## config.mk

```make
export PLATFORM = ihp-sg13g2
export DESIGN_NAME = branch_checkpoint_table
export DESIGN_NICKNAME = d
export VERILOG_FILES = /design/src/rtl/branch_checkpoint_table_pkg.sv /design/src/rtl/priority_encoder.sv /design/src/rtl/branch_checkpoint_table.sv
export SDC_FILE = /design/constraint.sdc
export NUM_CORES = 2
export LEC_CHECK = 0
export ABC_AREA = 1
export BUFFER_PORTS_ARGS = -buffer_cell sg13g2_buf_2
export CORE_MARGIN = 20
export CORE_UTILIZATION = 54
export CTS_CLUSTER_DIAMETER = 30
export DETAILED_ROUTE_END_ITERATION = 10
export GPL_ROUTABILITY_DRIVEN = 0
export GPL_TIMING_DRIVEN = 0
export PLACE_DENSITY_LB_ADDON = 0.2
export RECOVER_POWER = 25
export SLEW_MARGIN = 20
export SYNTH_ARGS = -nofsm -noshare
export SYNTH_HDL_FRONTEND = slang
export SYNTH_SLANG_ARGS = --single-unit
```

## constraint.sdc

```tcl
create_clock -name clk -period 1.9 [get_ports clk]
set_input_delay 0.38 -clock clk [delete_from_list [all_inputs] [get_ports clk]]
set_output_delay 0.38 -clock clk [all_outputs]
set_load 0.05 [all_outputs]
```

## src/rtl/branch_checkpoint_table_pkg.sv

```systemverilog
// Shared sizing and types for the branch checkpoint table.
// Each entry stores the rename map and free-list head captured when a branch is renamed.
package branch_checkpoint_table_pkg;

  localparam int unsigned BRANCH_NUM       = 4;
  localparam int unsigned REG_NUM          = 32;
  localparam int unsigned PHYS_REG_NUM     = 64;
  localparam int unsigned ACTIVE_LIST_SIZE = 32;

  localparam int unsigned BR_IDX   = $clog2(BRANCH_NUM);
  localparam int unsigned PHYS_IDX = $clog2(PHYS_REG_NUM);
  localparam int unsigned AL_IDX   = $clog2(ACTIVE_LIST_SIZE);
  localparam int unsigned RB_W     = REG_NUM * PHYS_IDX;

  typedef struct packed {
    logic [AL_IDX-1:0]   branch_id;
    logic [PHYS_IDX-1:0] free_head_pointer;
    logic [RB_W-1:0]     rename_buffer;
    logic                ds_valid;
  } checkpoint_t;

  function automatic logic [BR_IDX:0] popcount(input logic [BRANCH_NUM-1:0] v);
    logic [BR_IDX:0] n;
    n = '0;
    for (int i = 0; i < BRANCH_NUM; i++) n = n + (BR_IDX+1)'(v[i]);
    return n;
  endfunction

endpackage

```

## src/rtl/priority_encoder.sv

```systemverilog
// Returns the index of the first set request bit, scanning from bit 0 when
// BOTTOM_UP is set and from the top bit otherwise.
module priority_encoder #(
  parameter int unsigned WIDTH     = 4,
  parameter bit          BOTTOM_UP = 1'b1,
  localparam int unsigned IDX_W    = (WIDTH > 1) ? $clog2(WIDTH) : 1
) (
  input  logic [WIDTH-1:0] req,
  output logic [IDX_W-1:0] idx_c,
  output logic             found_c
);

  always_comb begin
    idx_c   = '0;
    found_c = 1'b0;
    if (BOTTOM_UP) begin
      for (int i = 0; i < WIDTH; i++) begin
        if (req[i] && !found_c) begin
          found_c = 1'b1;
          idx_c   = IDX_W'(i);
        end
      end
    end else begin
      for (int i = WIDTH - 1; i >= 0; i--) begin
        if (req[i] && !found_c) begin
          found_c = 1'b1;
          idx_c   = IDX_W'(i);
        end
      end
    end
  end

endmodule

```

## src/rtl/branch_checkpoint_table.sv

```systemverilog
// Per-branch rename checkpoints used by misprediction recovery: circular allocation,
// delay-slot refresh of the newest entry, release on correct resolve, restore on mispredict.
module branch_checkpoint_table
  import branch_checkpoint_table_pkg::*;
(
  input  logic                                  clk,
  input  logic                                  rst,
  input  logic                                  alloc_valid,
  input  logic [AL_IDX-1:0]                     alloc_branch_id,
  input  logic [RB_W-1:0]                       alloc_rename_buffer,
  input  logic [PHYS_IDX-1:0]                   alloc_free_head_pointer,
  output logic                                  alloc_ready,
  output logic [BR_IDX-1:0]                     alloc_idx,
  input  logic                                  ds_update_valid,
  input  logic [RB_W-1:0]                       ds_rename_buffer,
  input  logic [PHYS_IDX-1:0]                   ds_free_head_pointer,
  input  logic                                  resolve_valid,
  input  logic [AL_IDX-1:0]                     resolve_branch_id,
  input  logic                                  mispredict,
  input  logic [BRANCH_NUM-1:0]                 recover_valid,
  input  logic [BR_IDX-1:0]                     recover_write_pointer,
  input  logic                                  flush,
  output logic [BRANCH_NUM-1:0]                 valid,
  output logic [BRANCH_NUM*AL_IDX-1:0]          branch_id,
  output logic [BRANCH_NUM*PHYS_IDX-1:0]        free_head_pointer,
  output logic [BRANCH_NUM*RB_W-1:0]            rename_buffer,
  output logic [BRANCH_NUM-1:0]                 ds_valid,
  output logic [BR_IDX-1:0]                     write_pointer,
  output logic [BR_IDX:0]                       count
);

  checkpoint_t             ckpt_q [BRANCH_NUM];
  checkpoint_t             ckpt_d [BRANCH_NUM];
  logic [BRANCH_NUM-1:0]   valid_q, valid_d;
  logic [BR_IDX-1:0]       write_pointer_q, write_pointer_d;
  logic [BR_IDX-1:0]       last_idx_q, last_idx_d;
  logic                    ds_pending_q, ds_pending_d;
  logic [BR_IDX:0]         count_q, count_d;

  logic [BRANCH_NUM-1:0]   match_vec;
  logic [BR_IDX-1:0]       match_idx;
  logic                    match_found;
  logic                    kill;

  always_comb begin
    for (int i = 0; i < BRANCH_NUM; i++)
      match_vec[i] = valid_q[i] && (ckpt_q[i].branch_id == resolve_branch_id);
  end

  priority_encoder #(.WIDTH(BRANCH_NUM), .BOTTOM_UP(1'b1)) u_match_enc (
    .req     (match_vec),
    .idx_c   (match_idx),
    .found_c (match_found)
  );

  assign kill        = resolve_valid && mispredict;
  assign alloc_ready = !valid_q[write_pointer_q];

  always_comb begin
    ckpt_d          = ckpt_q;
    valid_d         = valid_q;
    write_pointer_d = write_pointer_q;
    last_idx_d      = last_idx_q;
    ds_pending_d    = ds_pending_q;

    if (flush) begin
      // Snapshots survive a flush; only the bookkeeping is cleared.
      valid_d         = '0;
      write_pointer_d = '0;
      ds_pending_d    = 1'b0;
      for (int i = 0; i < BRANCH_NUM; i++) ckpt_d[i].ds_valid = 1'b0;
    end else if (kill) begin
      valid_d = recover_valid;
      if (match_found) valid_d[match_idx] = 1'b0;
      write_pointer_d = recover_write_pointer;
      ds_pending_d    = 1'b0;
    end else begin
      // Delay slot targets the previous allocation, before last_idx moves.
      if (ds_update_valid && ds_pending_q && valid_q[last_idx_q]) begin
        ckpt_d[last_idx_q].rename_buffer     = ds_rename_buffer;
        ckpt_d[last_idx_q].free_head_pointer = ds_free_head_pointer;
        ckpt_d[last_idx_q].ds_valid          = 1'b1;
        ds_pending_d                         = 1'b0;
      end
      if (resolve_valid && match_found) valid_d[match_idx] = 1'b0;
      if (alloc_valid && alloc_ready) begin
        valid_d[write_pointer_q]                  = 1'b1;
        ckpt_d[write_pointer_q].branch_id         = alloc_branch_id;
        ckpt_d[write_pointer_q].rename_buffer     = alloc_rename_buffer;
        ckpt_d[write_pointer_q].free_head_pointer = alloc_free_head_pointer;
        ckpt_d[write_pointer_q].ds_valid          = 1'b0;
        write_pointer_d = write_pointer_q + BR_IDX'(1);
        last_idx_d      = write_pointer_q;
        ds_pending_d    = 1'b1;
      end
    end

    count_d = popcount(valid_d);
  end

  always_ff @(posedge clk) begin
    if (rst) begin
      for (int i = 0; i < BRANCH_NUM; i++) ckpt_q[i] <= '0;
      valid_q         <= '0;
      write_pointer_q <= '0;
      last_idx_q      <= '0;
      ds_pending_q    <= 1'b0;
      count_q         <= '0;
    end else begin
      ckpt_q          <= ckpt_d;
      valid_q         <= valid_d;
      write_pointer_q <= write_pointer_d;
      last_idx_q      <= last_idx_d;
      ds_pending_q    <= ds_pending_d;
      count_q         <= count_d;
    end
  end

  for (genvar g = 0; g < BRANCH_NUM; g++) begin : g_out
    assign branch_id[g*AL_IDX +: AL_IDX]               = ckpt_q[g].branch_id;
    assign free_head_pointer[g*PHYS_IDX +: PHYS_IDX]   = ckpt_q[g].free_head_pointer;
    assign rename_buffer[g*RB_W +: RB_W]               = ckpt_q[g].rename_buffer;
    assign ds_valid[g]                                 = ckpt_q[g].ds_valid;
  end

  assign valid         = valid_q;
  assign write_pointer = write_pointer_q;
  assign alloc_idx     = write_pointer_q;
  assign count         = count_q;

endmodule

```

# Yosys cells after proc, flatten, opt, wreduce, memory -nomap -nowiden
# Cells that the tools add are included.
# op_classes
n_mux	51
eq_ne	4
reduce_logical	26
n_bitwise	8
order_cmp	9
n_addsub	4
# ops
op	count
$bwmux W816	7
$mux W816	4
$demux W204 S2	7
$mux W199	2
$mux W193	2
$mux W204	1
$mux W4	7
$eq A5 B5 Y1	4
$logic_and A1 B1 Y1	16
$mux W1	13
$lt A2 B3 Y1 const B	3
$and A4 B4 Y4	2
$mux W2	4
$ge A3 B3 Y1 const B	2
$lt A3 B1 Y1 const B	2
$not A2 Y3	2
$bmux W1 S2	2
$demux W1 S2	2
$ge A2 B1 Y1 const B	2
$logic_not A1 Y1	4
$not A4 Y4	1
$or A4 B4 Y4	1
$reduce_bool A2 Y1	2
$add A2 B1 Y3	1
other kinds (8)	9
# totals
elab_cells	123
out_inout_bits	828
regBits	828

# Depth between registers and ports, before layout
# logic_depth
depth_word	28
mapped_depth	17
depth_no_buf	16

# Cells and area by module
# Synthesis repeated with hierarchy kept, for this count alone.
# unflattened
cells_unflattened	4122
area_unflattened_um2	74538.3
# by_module_without_submodules
module	seq_area_each_um2	area_each_um2	n_inst	cells_each
branch_checkpoint_table	40562.7	74465.8	1	4113
priority_encoder	0.0	72.6	1	9

# Worst setup path before layout
# No wires, ideal clock.
# synth_path
path_type	reg2reg
from	register write_pointer_q[0] (netlist: alloc_idx[0])
to	register ckpt_q (netlist bit free_head_pointer[10])
setup_time_ns	0.123
path_stages_with_launch	16
path_buffers	6
synth_period_minus_slack_ns	1.795
setup_slack_ns	0.105
arrival_time_ns	1.672
cell_sequence	dfrbpq_1 -> buf_8 -> nor2_1 -> nand2_1 -> nand2_2 -> nor2_2 -> nand2_2 -> inv_4 -> nand2_2 -> buf_4 -> a21oi_1 -> buf_4 -> buf_8 -> buf_8 -> buf_8 -> a21oi_1
# synth_rtl
element	line_no	text
start, declared	branch_checkpoint_table.sv:35	logic [BR_IDX-1:0] write_pointer_q, write_pointer_d;
start signal, assigned	branch_checkpoint_table.sv:112	write_pointer_q <= write_pointer_d;
$bmux W1 S2	branch_checkpoint_table.sv:57	assign alloc_ready = !valid_q[write_pointer_q];
$mux W1 (implied by the code)	branch_checkpoint_table.sv:57	
$logic_not A1 Y1	branch_checkpoint_table.sv:57	
via alloc_ready	branch_checkpoint_table.sv:12	output logic alloc_ready,
$logic_and A1 B1 Y1	branch_checkpoint_table.sv:86	if (alloc_valid && alloc_ready) begin
$mux W816	branch_checkpoint_table.sv:86	
end signal, assigned	branch_checkpoint_table.sv:110	ckpt_q <= ckpt_d;
end, declared	branch_checkpoint_table.sv:32	checkpoint_t ckpt_q [BRANCH_NUM];
# The timed path passes the listed nets, and every way through them passes these cells. The select of a mux whose other input is x is not followed.
# A chain may end at the register's enable or synchronous reset.

# Worst setup path after layout
# layout_path
from	register write_pointer_q[0] (netlist: alloc_idx[0])
to	register ckpt_q (netlist bit rename_buffer[726])
# layout_via
elab_chain_len	9
# layout_rtl
element	line_no	text
$not A2 Y3 (implied by the code)	--	
$ge A3 B3 Y1 (implied by the code) or $lt A3 B1 Y1 (tied branches)	branch_checkpoint_table.sv:89	ckpt_d[write_pointer_q].rename_buffer = alloc_rename_buffer;
$logic_and A1 B1 Y1 (implied by the code)	branch_checkpoint_table.sv:89	
$mux W193 (implied by the code)	branch_checkpoint_table.sv:89	
$demux W204 S2	branch_checkpoint_table.sv:89	
$bwmux W816	branch_checkpoint_table.sv:89	
$bwmux W816	branch_checkpoint_table.sv:90	ckpt_d[write_pointer_q].free_head_pointer = alloc_free_head_pointer;
$bwmux W816	branch_checkpoint_table.sv:91	ckpt_d[write_pointer_q].ds_valid = 1'b0;
$mux W816 *	branch_checkpoint_table.sv:86	
# Every way passes the cells marked *; elsewhere a longest branch is shown, timed or not. The select of a mux whose other input is x is not followed.

==> results by group <==
Critical path
  – Crit start category: register
  – Critical-path top delay cell: dfrbpq_2
  – Worst Path Arrival: 2.13 ns
  – Crit-path cells: buf_8 -> nor2b_2 -> nand2_2 -> nand2_2 -> nor2_2 -> nand2_2 -> nor2_2 -> inv_2 -> nor2_2 -> a21o_2 -> buf_8 -> buf_8 -> buf_8 -> buf_8 -> buf_1 -> a21oi_1
  – Crit Path Max Fanout: 8
  – WS Path Type: register to register
  – Critical Path Sink Type: register
  – CP peak stage delay: 0.19 ns
  – Required @ worst endpoint: 2.17 ns
  – Most common cell on crit path: buf_8

Route
  – DRC viols: 0
  – Routed WL: 303000 um
  – DRT iter0 DRCs: 5120
  – Antenna-violating nets left: 0
  – Vias: 50.3k
  – Drt first pass iters: 5
  – WL per Instance: 38.5 um
  – Vias per cell: 6.38

Timing
  – Max-fanout violation count: 1
  – Setup WS post-layout: 0.0357 ns
  – Final setup violation count: 0
  – Period utilisation layout: 98.1%
  – Layout Skew: 0.0173 ns
  – Measured slew at the worst slew-check pin: 0.459 ns
  – Final hold vios: 0
  – Slew Limit Fails: 0
  – Final min period: 1.86 ns
  – Max-slew headroom: 81.7%
  – Fmax: 536 MHz

Cells and area
  – Ant diodes: 0
  – Fin nets: 8155
  – Final Cell Area: 0.116 sq mm
  – Area growth from synthesis to layout: 49.3%
  – Ratio of cells with drive above 1 in the final layout: 28.4%
  – Non-Filler Instances: 7882

Run status
  – Status: finished, violations left
  – Failing checks: max-fanout violations

Logic synthesis
  – Synth Instances: 4899
  – Seq cells post-synth: 828
  – Synth area leaders: dfrbpq_1 52%, a21oi_1 19%, o21ai_1 9.6%
  – Post-synthesis cell type count: 31
  – Cell taking the most area after synthesis: dfrbpq_1
  – Register area share after synthesis: 52.1%
  – Top cell type's share of synthesized area: 52.1%
  – Top cells by count, synth: 1618 x a21oi_1, 828 x dfrbpq_1, 822 x o21ai_1
  – Most frequent cell after synthesis: a21oi_1
  – Mapped Avg Cell Area: 15.9 sq um
  – Most used flip-flop cell after synthesis: dfrbpq_1
  – Synth Warn #: 1
  – Mapped Area: 0.0778 sq mm

Floorplan
  – Initial Utilization: 54.8%
  – Core area: 0.142 sq mm
  – IO Count: 1247
  – Die height: 420 um
  – Die Area: 0.176 sq mm
  – Row count: 99
  – Tap cells: 0
  – DIE WIDTH: 420 um

Clocking
  – CTS clk-pin slew, worst paths: 0.02 ns
  – Num CTS Buffers: 324
  – Post-CTS Hold Buffers: 0
  – CTS sink count: 828
  – H-tree depth: 6
  – Clock latency on the worst-skew pair: 0.42 ns
  – CTS tree: done
  – Clock Path Buffers: 4
  – Root Driver: buf_16

Placed design
  – Dpl cell area: 0.0982 sq mm
  – Post-DP HPWL: 237000 um
  – IO buf count: 1238
  – Placed cell count: 7403
  – Worst slack, placed: -0.896 ns

Global route
  – Antenna violations before repair: 1
  – Metal4 Use GR: 4.39%
  – Total GRT Usage: 21.2%
  – GR Overflow Total: 0
  – Metal2 Usage GRT: 47.6%
  – GRT busiest layer: Metal2
  – Vias in the first global route: 47.2k
  – First-pass GRT wire length: 415000 um
  – Largest net degree at the start of global routing: 17
  – Grt Metal3 use: 34.0%

Power
  – Leakage power: 2790 nW
  – Peak VDD IR: 16.0 mV
  – PwrDens: 559 mW/mm^2

Worst hold path
  – Hold Crit Class: input port to register

Run
  – Max Cap Violations: 0
[kinds of logic after synthesis]
family / share of synthesized area, %
compound gates: 28.7
other cells: 0.00933
flops: 52.1
simple gates: 8.62
buf+inv: 10.3
xor+xnor: 0.280
[per-stage QoR]
stage / utilization [%] / setup TNS (ns) / hold slack [ns] / total power [mW]
after floorplan: - / 0 / 0.280 / 26.7
after global placement: 67.0 / -13.23 / 0.272 / 28.2
after detailed placement: 69.2 / -411.83 / 0.278 / 28.4
after CTS: 81.4 / 0 / 0.0719 / 64.4
after global routing: 81.9 / -0.349 / 0.0706 / 65.8
final: 81.9 / 0 / 0.135 / 64.9
[power by group]
part / switching, mW / internal, mW
clock network: 9.25 / 27.1
logic: 2.91 / 1.16
registers: 0.212 / 24.3
total: 12.4 / 52.5
[flip-flops by register name, summed over array words and instances (netlist names)]
register           cells
ds_valid               4
valid                  4
alloc_idx              2
last_idx_q             2
count                  3
branch_id             20
ds_pending_q           1
rename_buffer        768
free_head_pointer     24
[layout make-up]
type	instances	area, sq um
flip-flops and latches	828	40600
multi-input cells	3371	29400
fillers	5127	25700
clock buffers	365	16000
repair buffers	1684	15500
plain buffers	472	6820
tie cells	828	6010
inverters	227	1260
clock inverters	107	706
[critical path: cells and delay by family (launching register included)]
family / cells / cell delay, ns
flops: 1 / 0.19
compound gates: 2 / 0.22
simple gates: 7 / 0.58
buf+inv: 7 / 0.75
[path summary, 6_finish.rpt]
check	slack, ns	from	end	cells after the start
max	0.04	alloc_idx[0]	rename_buffer[726]	16
min	0.14	mispredict	ds_pending_q	2
max reg2reg	0.04	alloc_idx[0]	rename_buffer[726]	16
min reg2reg	0.28	ds_valid[2]	ds_valid[2]	2
[per-layer routing]
| metal | routed length [um] | share of wire, % |
|---|---|---|
| Metal4 | 35800 | 12 |
| Metal5 | 2560 | 0.85 |
| Metal2 | 131000 | 43 |
| Metal3 | 134000 | 44 |
[placed cells by master (no fill, tap or decap)]
cell type	Yosys	routed
xor2_1	6	6
nor2_2	8	18
inv_4	4	13
nor2b_2	2	2
nand2b_1	4	4
a21o_2	1	1
a21oi_2	5	26
and2_1	4	4
dfrbpq_1	828	826
buf_2	108	1458
inv_1	220	277
a21o_1	2	2
o21ai_1	822	822
tiehi	1	828
dfrbpq_2	0	2
nand2_1	34	34
inv_2	3	44
a21oi_1	1618	1597
a22oi_1	2	2
nor2b_1	6	6
buf_1	135	401
xnor2_1	9	9
nand2_2	14	14
nor3_1	4	4
buf_8	139	191
buf_4	83	121
nand4_1	1	1
a221oi_1	2	2
nor2_1	817	807
nand3_1	9	9
buf_16	7	350
nand3b_1	1	1
[what timing repair did]
| action | CTS | global route |
|---|---|---|
| pin swaps | 3 | 6 |
| gates resized for setup | 177 | 137 |
| setup buffers | 3 | 4 |
| hold endpoints to repair | 0 | 0 |
| setup endpoints to repair | 772 | 595 |
Note: power is estimated with default switching activity, not from simulation.
